## src/rtl/cu_pkg.sv

```systemverilog
// cu_pkg: opcodes, instruction layout and sequencer states shared by the compute-unit sequencer
package cu_pkg;
    typedef enum logic [3:0] {
        OP_NOP  = 4'h0,
        OP_LOAD = 4'h1,
        OP_ADD  = 4'h2,
        OP_SUB  = 4'h3,
        OP_AND  = 4'h4,
        OP_OR   = 4'h5,
        OP_NOT  = 4'h6,
        OP_XOR  = 4'h7,
        OP_HALT = 4'hF
    } opcode_t;
    typedef struct packed {
        logic [3:0] op;
        logic [3:0] tgt;
        logic [3:0] src0;
        logic [3:0] src1;
    } instr_t;
    typedef enum logic [2:0] {S_IDLE, S_FETCH, S_ISSUE, S_WAIT, S_HOLD, S_DONE} seq_state_t;
    function automatic logic [7:0] imm_of(input instr_t i);
        return {i.src0, i.src1};
    endfunction
endpackage

```

## src/rtl/cu_prog_buf.sv

```systemverilog
// cu_prog_buf: program store assembling byte pairs into 16-bit words
//   load_en_i/byte_i/byte_valid_i : high byte first, low byte completes the word
//   rd_addr_i/rd_data_o          : asynchronous read of one slot
//   prog_len_o/overflow_o        : words stored; sticky flag for a word dropped while full
module cu_prog_buf #(
    parameter int DEPTH = 8,
    parameter int AW    = 3
) (
    input  logic          clk,
    input  logic          rstn,
    input  logic          load_en_i,
    input  logic [7:0]    byte_i,
    input  logic          byte_valid_i,
    input  logic [AW-1:0] rd_addr_i,
    output logic [15:0]   rd_data_o,
    output logic [AW:0]   prog_len_o,
    output logic          overflow_o
);
    logic [15:0] mem_q [DEPTH];
    logic [7:0]  hi_q;
    logic        tog_q;
    logic [AW:0] len_q;
    logic        ovf_q;
    logic        word_done, full;
    assign word_done = load_en_i && byte_valid_i && tog_q;
    assign full      = len_q == (AW+1)'(DEPTH);
    // leaving load mode drops the toggle, discarding a half-assembled word
    always_ff @(posedge clk) begin
        if (!rstn) begin
            tog_q <= 1'b0;
            len_q <= '0;
            ovf_q <= 1'b0;
        end else begin
            tog_q <= load_en_i && (tog_q ^ byte_valid_i);
            if (word_done && !full) len_q <= len_q + 1'b1;
            if (word_done && full) ovf_q <= 1'b1;
        end
    end
    // storage is never cleared; prog_len alone defines the valid contents
    always_ff @(posedge clk) begin
        if (load_en_i && byte_valid_i && !tog_q) hi_q <= byte_i;
        if (word_done && !full) mem_q[len_q[AW-1:0]] <= {hi_q, byte_i};
    end
    assign rd_data_o  = mem_q[rd_addr_i];
    assign prog_len_o = len_q;
    assign overflow_o = ovf_q;
endmodule

```

## src/rtl/cu_sequencer.sv

```systemverilog
// cu_sequencer: loads a byte-serial program and issues it word by word to the compute unit
//   load    : load_mode, byte_in, byte_valid -> prog_len, overflow
//   control : start, step_mode, step -> busy, done, pc
//   unit    : cu_instr, cu_en out; cu_data, cu_data_valid, cu_reg_id in -> result, result_reg, result_valid
module cu_sequencer import cu_pkg::*; #(
    parameter int DEPTH       = 8,
    parameter int AW          = 3,
    parameter int WAIT_CYCLES = 2
) (
    input  logic          clk,
    input  logic          rstn,
    input  logic          load_mode,
    input  logic [7:0]    byte_in,
    input  logic          byte_valid,
    input  logic          start,
    input  logic          step_mode,
    input  logic          step,
    output logic [15:0]   cu_instr,
    output logic          cu_en,
    input  logic [7:0]    cu_data,
    input  logic          cu_data_valid,
    input  logic [3:0]    cu_reg_id,
    output logic [7:0]    result,
    output logic [3:0]    result_reg,
    output logic          result_valid,
    output logic [AW-1:0] pc,
    output logic [AW:0]   prog_len,
    output logic          busy,
    output logic          done,
    output logic          overflow
);
    localparam int CW = $clog2(WAIT_CYCLES + 1);
    seq_state_t    state_q, state_d;
    logic [AW-1:0] pc_q, pc_d;
    logic [15:0]   instr_q, instr_d;
    logic [CW-1:0] cnt_q, cnt_d;
    logic [7:0]    res_q, res_d;
    logic [3:0]    reg_q, reg_d;
    logic          rv_q, rv_d;
    logic [15:0]   rd_data;
    instr_t        fetched;
    logic          adv, last;
    cu_prog_buf #(.DEPTH(DEPTH), .AW(AW)) u_buf (
        .clk          (clk),
        .rstn         (rstn),
        .load_en_i    (state_q == S_IDLE && load_mode),
        .byte_i       (byte_in),
        .byte_valid_i (byte_valid),
        .rd_addr_i    (pc_q),
        .rd_data_o    (rd_data),
        .prog_len_o   (prog_len),
        .overflow_o   (overflow)
    );
    assign fetched = rd_data;
    assign last    = {1'b0, pc_q} == prog_len - 1'b1;
    always_ff @(posedge clk) begin
        if (!rstn) begin
            state_q <= S_IDLE;
            pc_q    <= '0;
            instr_q <= '0;
            cnt_q   <= '0;
            res_q   <= '0;
            reg_q   <= '0;
            rv_q    <= 1'b0;
        end else begin
            state_q <= state_d;
            pc_q    <= pc_d;
            instr_q <= instr_d;
            cnt_q   <= cnt_d;
            res_q   <= res_d;
            reg_q   <= reg_d;
            rv_q    <= rv_d;
        end
    end
    always_comb begin
        state_d = state_q;
        pc_d    = pc_q;
        instr_d = instr_q;
        cnt_d   = cnt_q;
        res_d   = res_q;
        reg_d   = reg_q;
        rv_d    = 1'b0;
        adv     = 1'b0;
        case (state_q)
            S_IDLE: if (start && !load_mode) begin
                pc_d    = '0;
                state_d = prog_len == '0 ? S_DONE : S_FETCH;
            end
            S_FETCH: begin
                instr_d = rd_data;
                state_d = fetched.op == OP_HALT ? S_DONE : S_ISSUE;
            end
            S_ISSUE: begin
                cnt_d   = '0;
                state_d = S_WAIT;
            end
            S_WAIT: begin
                cnt_d = cnt_q + 1'b1;
                if (cu_data_valid) begin
                    res_d = cu_data;
                    reg_d = cu_reg_id;
                    rv_d  = 1'b1;
                end
                // no response within the window is treated as a NOP
                adv = cu_data_valid || cnt_q == CW'(WAIT_CYCLES - 1);
            end
            S_HOLD: if (step) state_d = S_FETCH;
            default: state_d = S_IDLE;
        endcase
        if (adv) begin
            if (last) begin
                state_d = S_DONE;
            end else begin
                pc_d    = pc_q + 1'b1;
                state_d = step_mode ? S_HOLD : S_FETCH;
            end
        end
    end
    assign cu_instr     = instr_q;
    assign cu_en        = state_q == S_ISSUE;
    assign result       = res_q;
    assign result_reg   = reg_q;
    assign result_valid = rv_q;
    assign pc           = pc_q;
    assign busy         = state_q != S_IDLE;
    assign done         = state_q == S_DONE;
endmodule

```

## config.mk

```make
export PLATFORM = asap7
export DESIGN_NAME = cu_sequencer
export DESIGN_NICKNAME = d
export VERILOG_FILES = /design/src/rtl/cu_pkg.sv /design/src/rtl/cu_prog_buf.sv /design/src/rtl/cu_sequencer.sv
export SDC_FILE = /design/constraint.sdc
export NUM_CORES = 1
export LEC_CHECK = 0
export ABC_AREA = 1
export BUFFER_PORTS_ARGS = -buffer_cell BUFx2_ASAP7_75t_R
export CAP_MARGIN = 10
export CORE_MARGIN = 3
export CORE_UTILIZATION = 58
export CORNER = TC
export CTS_BUF_LIST = BUFx16f_ASAP7_75t_R
export DETAILED_ROUTE_END_ITERATION = 10
export PLACE_DENSITY = 0.85
export REMOVE_ABC_BUFFERS = 1
export SLEW_MARGIN = 10
export SYNTH_ARGS = -nofsm -noshare
export SYNTH_HDL_FRONTEND = slang
export SYNTH_HIERARCHICAL = 1
export SYNTH_MINIMUM_KEEP_SIZE = 0
export SYNTH_SLANG_ARGS = --single-unit
```

## constraint.sdc

```tcl
# times in ps, capacitances in fF
create_clock -name clk -period 425 [get_ports clk]
set_input_delay 63.75 -clock clk [delete_from_list [all_inputs] [get_ports clk]]
set_output_delay 63.75 -clock clk [all_outputs]
set_load 10 [all_outputs]
```

## asap7_excerpts/config.mk

```make
# Some lines of asap7/config.mk
# A value set with ?= is a default, which the design's own settings replace.
export DONT_USE_CELLS          = *x1p*_ASAP7* *xp*_ASAP7*
export DONT_USE_CELLS          += SDF* ICG*
export MIN_ROUTING_LAYER       ?= M2
export MIN_CLK_ROUTING_LAYER   ?= M4
export MAX_ROUTING_LAYER       ?= M7
```

## asap7_excerpts/tech.lef

```lef
# Some lines of asap7/lef/asap7_tech_1x_201209.lef
LAYER M1
  TYPE ROUTING ;
  DIRECTION VERTICAL ;
  PITCH 0.036 ;
  WIDTH 0.018 ;
END M1
LAYER M2
  TYPE ROUTING ;
  DIRECTION HORIZONTAL ;
  WIDTH 0.018 ;
  PITCH 0.045 0.036 ;
END M2
LAYER M3
  TYPE ROUTING ;
  DIRECTION VERTICAL ;
  PITCH 0.036 ;
  WIDTH 0.018 ;
END M3
LAYER M4
  TYPE ROUTING ;
  DIRECTION HORIZONTAL ;
  PITCH 0.048 ;
  WIDTH 0.024 ;
END M4
LAYER M5
  TYPE ROUTING ;
  DIRECTION VERTICAL ;
  PITCH 0.048 ;
  WIDTH 0.024 ;
END M5
LAYER M6
  TYPE ROUTING ;
  DIRECTION HORIZONTAL ;
  PITCH 0.064 ;
  WIDTH 0.032 ;
END M6
LAYER M7
  TYPE ROUTING ;
  DIRECTION VERTICAL ;
  PITCH 0.064 ;
  WIDTH 0.032 ;
  TYPE ROUTING ;
  DIRECTION VERTICAL ;
END M7
# Some lines of asap7/lef/asap7sc7p5t_28_R_1x_220121a.lef
SITE asap7sc7p5t
  CLASS CORE ;
  SIZE 0.054 BY 0.270 ;
END asap7sc7p5t
```

## asap7_excerpts/setRC.tcl

```tcl
# Some lines of asap7/setRC.tcl
# kohm/um and fF/um, for estimates until the routed wires are extracted.
set_layer_rc -layer M2 -resistance 4.62311E-02 -capacitance 1.84542E-01
set_layer_rc -layer M3 -resistance 3.63251E-02 -capacitance 1.53955E-01
set_layer_rc -layer M4 -resistance 2.03083E-02 -capacitance 1.89434E-01
set_layer_rc -layer M5 -resistance 1.93005E-02 -capacitance 1.71593E-01
set_layer_rc -layer M6 -resistance 1.18619E-02 -capacitance 1.76146E-01
set_layer_rc -layer M7 -resistance 1.25311E-02 -capacitance 1.47030E-01
set_wire_rc -signal -resistance 3.23151E-02 -capacitance 1.73323E-01
set_wire_rc -clock -resistance 5.13971E-02 -capacitance 1.44549E-01
```

## asap7_excerpts/cells.lib

```liberty
/* Excerpt of the cell library that the flow read, with its values unchanged. It holds, for a
   selection of cell families, the type with the most total area after synthesis of run 1. Some
   cells of the worst setup path after layout of run 1 are included. Delay tables are given for some
   arcs of that path. All files have the units and conditions of the first. Other cells, attributes
   and tables are omitted. */
/* asap7/lib/NLDM/asap7sc7p5t_INVBUF_RVT_TT_nldm_220122.lib.gz */
library (asap7sc7p5t_INVBUF_RVT_TT_nldm_211120) {
  delay_model : table_lookup;
  capacitive_load_unit (1,ff);
  leakage_power_unit : "1pW";
  time_unit : "1ps";
  voltage_unit : "1V";
  nom_temperature : 25;
  nom_voltage : 0.7;
  operating_conditions (PVT_0P7V_25C) {
    process : 1;
    temperature : 25;
    voltage : 0.7;
  }
  lu_table_template (delay_template_7x7_x1) {
    variable_1 : input_net_transition;
    variable_2 : total_output_net_capacitance;
  }
  cell (INVx1_ASAP7_75t_R) {
    area : 0.04374;
    leakage_power () {
      value : 51.1588;
    }
    pin (Y) {
      direction : output;
      function : "!A";
    }
    pin (A) {
      direction : input;
      capacitance : 0.619928;
    }
  }
  cell (INVx2_ASAP7_75t_R) {
    area : 0.05832;
    pin (Y) {
      direction : output;
      function : "!A";
      timing () {
        related_pin : "A";
        timing_sense : negative_unate;
        timing_type : combinational;
        cell_fall (delay_template_7x7_x1) {
          index_1 ("5, 10, 20, 40, 80, 160, 320");
          index_2 ("1.44, 2.88, 5.76, 11.52, 23.04, 46.08, 92.16");
          values ( \
            "5.72438, 8.12161, 12.8499, 22.1735, 40.862, 78.2716, 153.012", \
            "7.30973, 9.83937, 14.5092, 23.8839, 42.5137, 79.938, 154.639", \
            "9.59509, 12.9774, 18.1067, 27.4291, 46.1422, 83.5147, 158.124", \
            "12.5998, 17.2747, 24.2315, 34.7631, 53.3924, 90.5851, 165.239", \
            "16.4394, 22.9061, 32.6405, 46.77, 67.9027, 104.956, 179.416", \
            "21.1929, 30.1373, 43.4081, 62.7872, 91.71, 134.283, 208.809", \
            "26.7563, 38.9331, 57.5861, 84.5454, 124.127, 182.486, 267.653" \
          );
        }
      }
    }
    pin (A) {
      direction : input;
      capacitance : 1.19281;
    }
  }
}
/* asap7/lib/NLDM/asap7sc7p5t_OA_RVT_TT_nldm_211120.lib.gz */
library (asap7sc7p5t_OA_RVT_TT_nldm_211120) {
  cell (OAI21x1_ASAP7_75t_R) {
    area : 0.11664;
    leakage_power () {
      value : 140.085;
    }
    pin (Y) {
      direction : output;
      function : "(!A1 * !A2) + (!B)";
    }
    pin (A1) {
      direction : input;
      capacitance : 1.1124;
    }
    pin (A2) {
      direction : input;
      capacitance : 0.952497;
    }
    pin (B) {
      direction : input;
      capacitance : 1.25069;
    }
  }
}
/* asap7/lib/NLDM/asap7sc7p5t_SEQ_RVT_TT_nldm_220123.lib */
library (asap7sc7p5t_SEQ_RVT_TT_nldm_220123) {
  lu_table_template (delay_template_7x7) {
    variable_1 : input_net_transition;
    variable_2 : total_output_net_capacitance;
  }
  cell (DFFHQNx1_ASAP7_75t_R) {
    area : 0.2916;
    leakage_power () {
      value : 229.737;
    }
    pin (QN) {
      direction : output;
      function : "IQN";
      timing () {
        related_pin : "CLK";
        timing_sense : non_unate;
        timing_type : rising_edge;
        cell_fall (delay_template_7x7) {
          index_1 ("5, 10, 20, 40, 80, 160, 320");
          index_2 ("0.72, 1.44, 2.88, 5.76, 11.52, 23.04, 46.08");
          values ( \
            "45.3965, 50.6291, 58.9449, 71.3712, 92.0028, 130.155, 205.035", \
            "47.1353, 52.3665, 60.6831, 73.1098, 93.7363, 131.906, 206.78", \
            "50.4067, 55.6394, 63.9543, 76.3841, 97.0178, 135.181, 210.049", \
            "56.0443, 61.2689, 69.5821, 82.014, 102.663, 140.816, 215.688", \
            "63.7522, 69.0054, 77.3232, 89.7627, 110.403, 148.556, 223.446", \
            "74.2208, 79.4393, 87.7537, 100.194, 120.85, 159.017, 233.905", \
            "88.24, 93.4425, 101.744, 114.199, 134.848, 173.039, 247.907" \
          );
        }
      }
    }
    pin (CLK) {
      direction : input;
      capacitance : 0.474736;
    }
    pin (D) {
      direction : input;
      capacitance : 0.558822;
    }
    ff (IQN,IQNN) {
      clocked_on : "CLK";
      next_state : "!D";
    }
  }
}
/* asap7/lib/NLDM/asap7sc7p5t_SIMPLE_RVT_TT_nldm_211120.lib.gz */
library (asap7sc7p5t_SIMPLE_RVT_TT_nldm_211120) {
  cell (NAND2x1_ASAP7_75t_R) {
    area : 0.08748;
    leakage_power () {
      value : 91.2355;
    }
    pin (Y) {
      direction : output;
      function : "(!A) + (!B)";
    }
    pin (A) {
      direction : input;
      capacitance : 0.990183;
    }
    pin (B) {
      direction : input;
      capacitance : 0.990331;
    }
  }
  cell (NOR2x1_ASAP7_75t_R) {
    area : 0.08748;
    leakage_power () {
      value : 82.0628;
    }
    pin (Y) {
      direction : output;
      function : "(!A * !B)";
    }
    pin (A) {
      direction : input;
      capacitance : 1.00136;
    }
    pin (B) {
      direction : input;
      capacitance : 1.01718;
    }
  }
}
```

# == Use of the excerpt's cells after synthesis of run 1 ==
# synth_cells_by_type
cell,n,area_um2
DFFHQNx1,179,52.196
OAI21x1,171,19.945
NAND2x1,222,19.421
INVx1,171,7.480
NOR2x1,70,6.124
INVx2,9,0.525
other types (25),409,47.560
total,1231,153.250

# == Slew, load and delay along the final worst setup path of run 1 ==
# Loads are pin plus wire capacitance. Wire resistance can move a delay away from a plain table lookup.
# layout_path_start
path_type,flip-flop to flip-flop
launch_clk_at_ps,61.9
# layout_path_arcs
cell,arc,edge_in_out,wire_delay_in_ps,input_transition_ps,fanout,load_fF,cell_delay_ps,t_out_ps
DFFHQNx1,CLK -> QN,rise -> fall,0.0,12.9,6,5.97,74.7,136.6
INVx1,A -> Y,fall -> rise,0.1,55.8,2,1.93,26.5,163.3
INVx2,A -> Y,rise -> fall,0.1,31.4,21,18.93,41.1,204.5
AO21x1,B -> Y,fall -> fall,1.8,74.2,1,1.17,36.2,242.5
NOR2x1,B -> Y,fall -> rise,0.1,14.9,1,1.46,14.3,256.9
OAI21x1,A1 -> Y,rise -> fall,0.2,20.0,1,1.74,13.8,270.9
NAND2x1,A -> Y,fall -> rise,0.4,30.3,2,1.80,23.7,294.9
NAND2x1,B -> Y,rise -> fall,0.1,26.4,1,1.06,12.6,307.6
NOR2x1,A -> Y,fall -> rise,0.0,14.2,2,2.22,18.1,325.8
NAND2x1,A -> Y,rise -> fall,0.2,24.6,2,1.65,14.5,340.5
NAND2x1,A -> Y,fall -> rise,0.1,22.8,1,1.11,18.2,358.8
NOR2x1,B -> Y,rise -> fall,0.1,19.0,1,1.02,12.7,371.6
NOR2x1,A -> Y,fall -> rise,0.0,14.2,1,1.31,14.5,386.1
OAI21x1,B -> Y,rise -> fall,0.1,20.2,1,1.02,13.5,399.7
AOI21x1,A2 -> Y,fall -> rise,0.1,22.9,1,0.62,14.2,414.0
# layout_path_end
arrival_ps,414.0
t_required_ps,467.6
setup_slack_ps,53.6

==> results of run 1 <==
[cells in the final DEF (no fill, tap or decap), types with 2 or more instances in the layout]
cell type     count
AOI21x1          11
INVx1           169
INVx5             4
NOR3x1            2
XOR2x1            2
XOR2x2            2
NAND2x1         222
NAND3x1          99
CKINVDCx5p33      3
OR3x1             4
AOI211x1         16
AND3x1           25
BUFx3            18
BUFx6f            5
NAND2x2          15
AND2x2           38
BUFx16f          21
OA211x2          12
INVx6             2
OA21x2           41
BUFx2            67
INVx2            13
DFFHQNx1        179
NAND3x2           2
NOR2x1           70
NOR2x2            3
AO21x1           37
OAI21x1         171
INVx3             4
[power breakdown]
| part | internal, uW | leakage [uW] | total (uW) | switching [uW] |
|---|---|---|---|---|
| combinational | 185 | 0.102 | 559 | 373 |
| sequential | 613 | 0.0393 | 648 | 34.9 |
| clock | 353 | 0.0122 | 587 | 234 |
| total | 1150 | 0.153 | 1790 | 642 |
[layer usage]
metal / global-route usage, % / part of all wire, % / vias to the layer above
M7: 0 / 0 / -
M6: 0 / 0 / 0
M5: 1.64 / 2.2 / 2
M4: 1.62 / 9.1 / 83
M3: 15.7 / 52 / 543
M2: 15.8 / 36 / 5408
M1: - / - / 3908
[cell families (layout without fill, tap and decap cells)]
kind of cell	after synthesis	count (layout)	share of synthesized area (%)
AND/OR/NAND/NOR	482	482	33.5
flip-flops	179	179	34.1
buffers and inverters	278	310	10.6
XOR/XNOR	4	4	0.438
AO/OA/AOI/OAI	288	288	21.4
[critical path, stage by stage, from the launching register on]
cell      delay [ps]
DFFHQNx1          75
INVx1             27
INVx2             41
AO21x1            36
NOR2x1            14
OAI21x1           14
NAND2x1           24
NAND2x1           13
NOR2x1            18
NAND2x1           15
NAND2x1           18
NOR2x1            13
NOR2x1            15
OAI21x1           14
AOI21x1           14
[final cells by class]
type / instances / area [um2]
inverters: 187 / 8.63
flip-flops and latches: 179 / 52.2
clock inverters: 11 / 2.00
repair buffers: 91 / 7.39
well taps: 118 / 3.44
multi-input cells: 774 / 84.8
clock buffers: 21 / 6.74
fillers: 1239 / 92.8
[Yosys cell counts (all sizes together)]
cell type	number
OA211	12
NAND2	237
OR3	4
NOR3	3
AO21	37
AOI211	16
XOR2	4
NOR2	73
NAND3	101
AOI21	11
OAI21	171
AND2	38
DFFHQN	179
INV	187
AND3	26
OA21	41
BUF	91
[through the flow]
| stage | utilization, % | setup TNS [ps] |
|---|---|---|
| floorplan | - | -32562 |
| global placement | 60.6 | 0 |
| detailed placement | 60.6 | 0 |
| CTS | 64.0 | 0 |
| global route | 64.0 | 0 |
| finish | 64.0 | 0 |
[worst paths after layout]
kind / to / slack (ps) / depth (start not counted)
max reg2reg: state_q[2] / 54 / 14
max: state_q[2] / 54 / 14
min: state_q[2] / 28 / 3
min reg2reg: u_buf/mem_q[7][0] / 51 / 1
==> metrics.cfg, run 1 <==
[status]
status = finished, final reports clean

[clocking]
holdBufCountCts = 0
clock-sinks = 179
cts.root.buffer_cell = BUFx16f
cts_setup_buffers = 0
cts_made_buffers = 17
clockBufferDepth = 2
cts_tree = built
clk_latency_ps = 63
cts_htree_levels = 4
path_clk_slew_ps = 13
cts_resized = 0

[routing]
drc_errors = 0
routed_via_density = 7.20
drt-initial-drc-count = 132
first_pass_iters = 4
routed_wl_mm = 3.06
ant_nets = 0
route.m3.wl_mm = 1.60
vias = 9944
wl_m2_mm = 1.11
avgRoutedWirePerCell_um = 2.21
wl_m4_um = 278

[die]
die-area_um2 = 495
die_w_um = 22.3
start_util_pct = 59.4
num_io_pins = 68
rows = 59
die_h_um = 22.3
coreArea_um2 = 258

[timing]
finalHoldViolations = 0
fin_ws_ps = 53.6
fmax_ghz = 2.69
drv_slew = 0
setup_viol = 0
rsz0062_at_grt = false
fin_worst_skew_ps = 8.37
period_share_pct = 87.4
hold_slack_ps = 28.3
tightest_slew_ps = 186
slew-limit-headroom_pct = 41.8
period_minus_slack_ps = 371

[setup_path]
end_kind = register
startpoint = pc[1]
cp.arrival_ps = 414
crit_fanout = 21
cp-start-kind = register
cp.required_ps = 468
crit_type = reg2reg
r2r_start = pc[1]

[placed_design]
detailed_place.area_um2 = 156
portBuffers = 67
place_congestion = 0.554
pre_cts_ws_ps = 61.7
hpwl_mm = 2.05
place_inst = 1349

[layout]
drive_gt1_share_pct = 20.3
antenna-diode-count = 0
final_cells = 1381
final_design_area_no_fill_um2 = 165
area_delta_synth_final_pct = 7.81
nets = 1278
largest_register_ffs = 128

[logic_synthesis]
synth_cells = 1231
synth.largest_area_cell = DFFHQNx1
ys_warn_count = 33
synth_top_area_share_pct = 34.1
syn_area_um2 = 153
avgSynthCellArea_um2 = 0.124
synthDistinctLibCells = 31
synth-seq-cells = 179
synth_area_leaders = DFFHQNx1 34%, OAI21x1 13%, NAND2x1 13%
synth_seq_area_share_pct = 34.1

[power]
power_uw = 1790
p_leak_uw = 0.153
ir_worst_vdd_mv = 5.88
p_per_area_nw_per_um2 = 10900

[grt]
grt_pass1_wl_mm = 4.73
grt_pass1_vias = 9089
grt_usage_pct = 7.26
grt_max_degree = 82
gr-total-overflow = 0

[min_path]
hp-start = step_mode
hp-class = in2reg

[flow_run]
cap_violations = 0

Power figures use the tool's default switching activity.
==> inputs of run 2 (changes only) <==
--- a/config.mk
+++ b/config.mk
@@ -11,9 +11,11 @@
 export CORE_MARGIN = 3
 export CORE_UTILIZATION = 58
 export CORNER = TC
-export CTS_BUF_LIST = BUFx16f_ASAP7_75t_R
+export CTS_BUF_LIST = BUFx2_ASAP7_75t_R BUFx4_ASAP7_75t_R BUFx8_ASAP7_75t_R
+export CTS_CLUSTER_SIZE = 10
 export DETAILED_ROUTE_END_ITERATION = 10
 export PLACE_DENSITY = 0.85
+export RECOVER_POWER = 50
 export REMOVE_ABC_BUFFERS = 1
 export SLEW_MARGIN = 10
 export SYNTH_ARGS = -nofsm -noshare
==> metrics.cfg, run 2 (same netlist as run 1, synthesis figures left out) <==
[placed_design]
portBuffers = 67
place_congestion = 0.554
detailed_place.area_um2 = 156
hpwl_mm = 2.05

[setup_path]
end_kind = register
rr_worst_depth = 7
ff2ff_setup_slack_ps = 30
cp.required_ps = 490
cp.arrival_ps = 461
crit_fanout = 48
cp-start-kind = register
timing.rr.end = u_buf/mem_q[5][2]
crit_type = reg2reg
r2r_start = state_q[2]

[layout]
final_cell_mix = 223 x NAND2x1, 179 x DFFHQNx1, 173 x INVx1
nets = 1278
final_design_area_no_fill_um2 = 161
drive_gt1_share_pct = 19.7
antenna-diode-count = 0
final_common_cell = NAND2x1
fill_cells = 1301
area_delta_synth_final_pct = 5.21
largest_register_ffs = 128

[routing]
drc_errors = 0
vias = 9760
avgRoutedWirePerCell_um = 2.16
ant_nets = 0
wl_m2_mm = 1.10
routed_via_density = 7.07
wl_m4_um = 274
drt-initial-drc-count = 121
first_pass_iters = 4
route.m3.wl_mm = 1.55
routed_wl_mm = 2.98

[clocking]
cts_setup_buffers = 0
clock-sinks = 179
cts_made_buffers = 17
clk_latency_ps = 81
cts_htree_levels = 4
holdBufCountCts = 0
cts_resized = 0
path_clk_slew_ps = 20
cts_tree = built
cts.root.buffer_cell = BUFx4
clockBufferDepth = 2

[timing]
tightest_slew_ps = 243
fmax_ghz = 2.53
rsz0062_at_grt = false
drv_slew = 0
fin_worst_skew_ps = 5.26
period_minus_slack_ps = 395
period_share_pct = 93.0
slew-limit-headroom_pct = 24.0
finalHoldViolations = 0
setup_tns_ps = 0
setup_viol = 0

[status]
status = finished, final reports clean

[grt]
grt_usage_pct = 7.12
grt_pass1_wl_mm = 4.64
gr-total-overflow = 0
grt_max_degree = 82
grt_pass1_vias = 8992

[die]
die_h_um = 22.3
rows = 59
num_io_pins = 68
coreArea_um2 = 258
die_w_um = 22.3
die-area_um2 = 495
start_util_pct = 59.4

[power]
ir_worst_vdd_mv = 3.98
power_uw = 1550
p_leak_uw = 0.146
p_per_area_nw_per_um2 = 9620

[min_path]
holdPathEnd = state_q[2]
hp-class = in2reg
hp-start = step_mode
holdPathStages = 3

[flow_run]
cap_violations = 0

## run 2: worst max-delay path by stage
stage | from | to | slack [ps] | cells past startpoint
after detailed placement | pc[1] | state_q[2] | 62 | 14
after CTS | pc[1] | state_q[2] | 60 | 14
after global placement | pc[1] | state_q[2] | 65 | 14
after global routing | state_q[2] | u_buf/mem_q[5][2] | 24 | 7
after floorplan | pc[0] | state_q[2] | -425 | 14
final | state_q[2] | u_buf/mem_q[5][2] | 30 | 7
## run 2: layout make-up
class / instances / area, um2 / share of cell area [%]
clock buffer: 18 / 2.97 / 1.84
clock inverter: 14 / 2.30 / 1.43
inverter: 187 / 8.54 / 5.30
multi-input combinational: 774 / 84.5 / 52.4
sequential: 179 / 52.2 / 32.4
tap: 118 / 3.44 / 2.13
timing repair buffer: 91 / 7.26 / 4.50
## run 2: routing by layer
metal | vias to the layer above | track usage [%]
M6 | 0 | 0
M2 | 5284 | 15.7
M3 | 486 | 15.3
M7 | - | 0
M1 | 3911 | -
M5 | 2 | 1.42
M4 | 77 | 1.72
## run 2: metrics by stage
step,hold WS [ps],utilization [%],worst slack (ps),cells
global route,1.89,62.5,23.6,1381
CTS,3.75,62.7,60.0,1381
global placement,51.1,60.6,65.4,1349
finish,5.97,62.5,29.8,1381
detailed placement,51.8,60.6,61.7,1349
floorplan,49.7,-,-425,1140
## run 2: power by group
group | internal (uW) | total, uW | switching, uW
Clock | 154 | 357 | 204
Combinational | 184 | 554 | 370
Sequential | 606 | 640 | 33.7
Total | 944 | 1550 | 607
## run 2: worst max-delay path, stage by stage (launching register included)
cell	delay, ps
DFFHQNx1	74
AND3x1	45
AND2x2	31
NAND3x1	28
NOR2x1	25
BUFx3	106
NAND3x1	23
NAND2x1	22
==> inputs of run 3 (changes only) <==
--- a/config.mk
+++ b/config.mk
@@ -5,7 +5,6 @@
 export SDC_FILE = /design/constraint.sdc
 export NUM_CORES = 1
 export LEC_CHECK = 0
-export ABC_AREA = 1
 export BUFFER_PORTS_ARGS = -buffer_cell BUFx2_ASAP7_75t_R
 export CAP_MARGIN = 10
 export CORE_MARGIN = 3
@@ -14,7 +13,7 @@
 export CTS_BUF_LIST = BUFx2_ASAP7_75t_R BUFx4_ASAP7_75t_R BUFx8_ASAP7_75t_R
 export CTS_CLUSTER_SIZE = 10
 export DETAILED_ROUTE_END_ITERATION = 10
-export PLACE_DENSITY = 0.85
+export PLACE_DENSITY = 0.86
 export RECOVER_POWER = 50
 export REMOVE_ABC_BUFFERS = 1
 export SLEW_MARGIN = 10
==> metrics.cfg, run 3 <==
[setup_path]
r2r_start = state_q[2]
cp-start-kind = register
cp.required_ps = 361
startpoint = pc[0]
crit_type = reg2out
end_kind = output port
cp.arrival_ps = 349
crit_fanout = 65

[logic_synthesis]
synth_flop_cell = DFFHQNx1
synthTopCellsByCount = 179 x DFFHQNx1, 109 x INVx1, 105 x NAND2x1
synth.largest_area_cell = DFFHQNx1
synth_cells = 938
synth_area_leaders = DFFHQNx1 43%, OA211x2 9.2%, NAND2x1 7.6%
synth-async-reset-ratio_pct = 0
synth_seq_area_share_pct = 43.2
synthDistinctLibCells = 37
syn_area_um2 = 121
ys_warn_count = 33
synth_top_area_share_pct = 43.2
synthMostInstantiatedCell = DFFHQNx1
avgSynthCellArea_um2 = 0.129
synth-seq-cells = 179

[placed_design]
detailed_place.area_um2 = 124
portBuffers = 67
hpwl_mm = 1.62
place_congestion = 0.530

[min_path]
hp-start = cu_data[1]
hp-class = in2reg

[routing]
ant_nets = 0
drc_errors = 0
avgRoutedWirePerCell_um = 2.27
routed_wl_mm = 2.47
routed_via_density = 7.54
first_pass_iters = 4
drt-initial-drc-count = 294
vias = 8185

[power]
power_uw = 1380
switchingPower_uw = 446
ir_worst_vdd_mv = 3.56
p_per_area_nw_per_um2 = 10800
p_seq_share_pct = 47.9
power_frac_comb_pct = 26.9
p_int_uw = 934
swShare_pct = 32.3
p_leak_uw = 0.130
p_clk_share_pct = 25.2

[layout]
fill_cells = 1003
antenna-diode-count = 0
final_design_area_no_fill_um2 = 128
final_common_cell = DFFHQNx1
drive_gt1_share_pct = 39.5
nets = 997
largest_register_ffs = 128
fin_util_pct = 63.3
final_cell_mix = 178 x DFFHQNx1, 110 x INVx1, 105 x NAND2x1
area_delta_synth_final_pct = 5.59

[die]
coreArea_um2 = 202
die_h_um = 20.4
num_io_pins = 68
start_util_pct = 60.0
die_w_um = 20.4
rows = 52
die-area_um2 = 418

[timing]
tightest_slew_ps = 240
period_minus_slack_ps = 413
rsz0062_at_grt = false
drv_slew = 0
setup_viol = 0
finalHoldViolations = 0
fmax_ghz = 2.42
period_share_pct = 97.1
hold_slack_ps = 13.1
fin_worst_skew_ps = 7.91
slew-limit-headroom_pct = 24.9

[clocking]
clockBufferDepth = 2
cts_setup_buffers = 0
path_clk_slew_ps = 19
clock-sinks = 179
cts.root.buffer_cell = BUFx4
cts_tree = built
cts_made_buffers = 17
cts_htree_levels = 4
clk_latency_ps = 82

[status]
status = finished, final reports clean

[grt]
grt_pass1_vias = 7041
use_m3_pct = 12.9
gr-total-overflow = 0
m2_usage_pct = 17.2
use_m4_pct = 2.57
grt_pass1_wl_mm = 3.71
grt-busiest-layer = M2
grt_usage_pct = 6.93
grt_max_degree = 66

[flow_run]
cap_violations = 0

==> run 3: cell count changes after synthesis, moves of 31 or more <==
cell	change
NAND3x1	-98
OA211x2	+83
NAND2x1	-117
AO21x2	+31
AND2x2	+32
OAI21x1	-167
INVx1	-62
==> run 3: final cells by class <==
cell class | instances | area, um2 | share of cell area, %
clock inverter | 8 | 0.627 | 0.491
timing repair buffer | 78 | 5.90 | 4.62
inverter | 116 | 5.23 | 4.10
multi-input combinational | 576 | 56.9 | 44.6
tap | 104 | 3.03 | 2.37
clock buffer | 24 | 3.72 | 2.91
timing repair inverter | 1 | 0.0583 | 0.0457
sequential | 179 | 52.2 | 40.9
==> run 3: metal layers <==
layer	vias to the layer above	routed length, um
M7	-	0
M6	0	1
M5	2	33
M4	45	326
M3	580	1100
M2	4386	1000
M1	3172	-
==> run 3: kinds of logic after synthesis <==
| kind of cell | Yosys count | share of synthesized area [%] |
|---|---|---|
| DFF | 179 | 43.2 |
| AOI/OAI and AO/OA | 266 | 23.4 |
| xor gates and xnor gates | 6 | 0.796 |
| buffers and inverters | 183 | 9.38 |
| and+or+nand+nor | 304 | 23.2 |
==> run 3: path summary, 6_finish.rpt <==
path,cells past startpoint,slack [ps],to
min,2,13,result[1]
min reg2reg,1,54,u_buf/mem_q[3][10]
max reg2reg,6,20,u_buf/mem_q[0][1]
max,3,12,pc[0]
==> run 3: power by group through the flow <==
stage | Clock, uW | Combinational [uW] | Sequential [uW]
2_1_floorplan | 0 | 305 | 673
3_3_place_gp | 0 | 372 | 680
3_5_place_dp | 0 | 374 | 681
4_1_cts | 348 | 375 | 662
5_1_grt | 362 | 387 | 664
6_report | 347 | 372 | 661
==> run 3: worst max-delay path, cell delays in order, from the launching register on <==
cell,delay (ps)
DFFHQNx2,84
INVx5,34
BUFx8,50
BUFx2,60
==> run 3: stage by stage <==
step	setup WS (ps)	setup TNS, ps	std cells
2_1_floorplan	-346	-6001	871
3_3_place_gp	55.0	0	1053
3_5_place_dp	51.6	0	1053
4_1_cts	2.93	0	1085
5_1_grt	8.97	0	1086
6_report	12.3	0	1086
==> run 3: repair_timing <==
item	CTS	global route
hold buffers	0	0
setup endpoints to repair	0	1
endpoints found under the hold margin	0	0
resized for setup	0	4
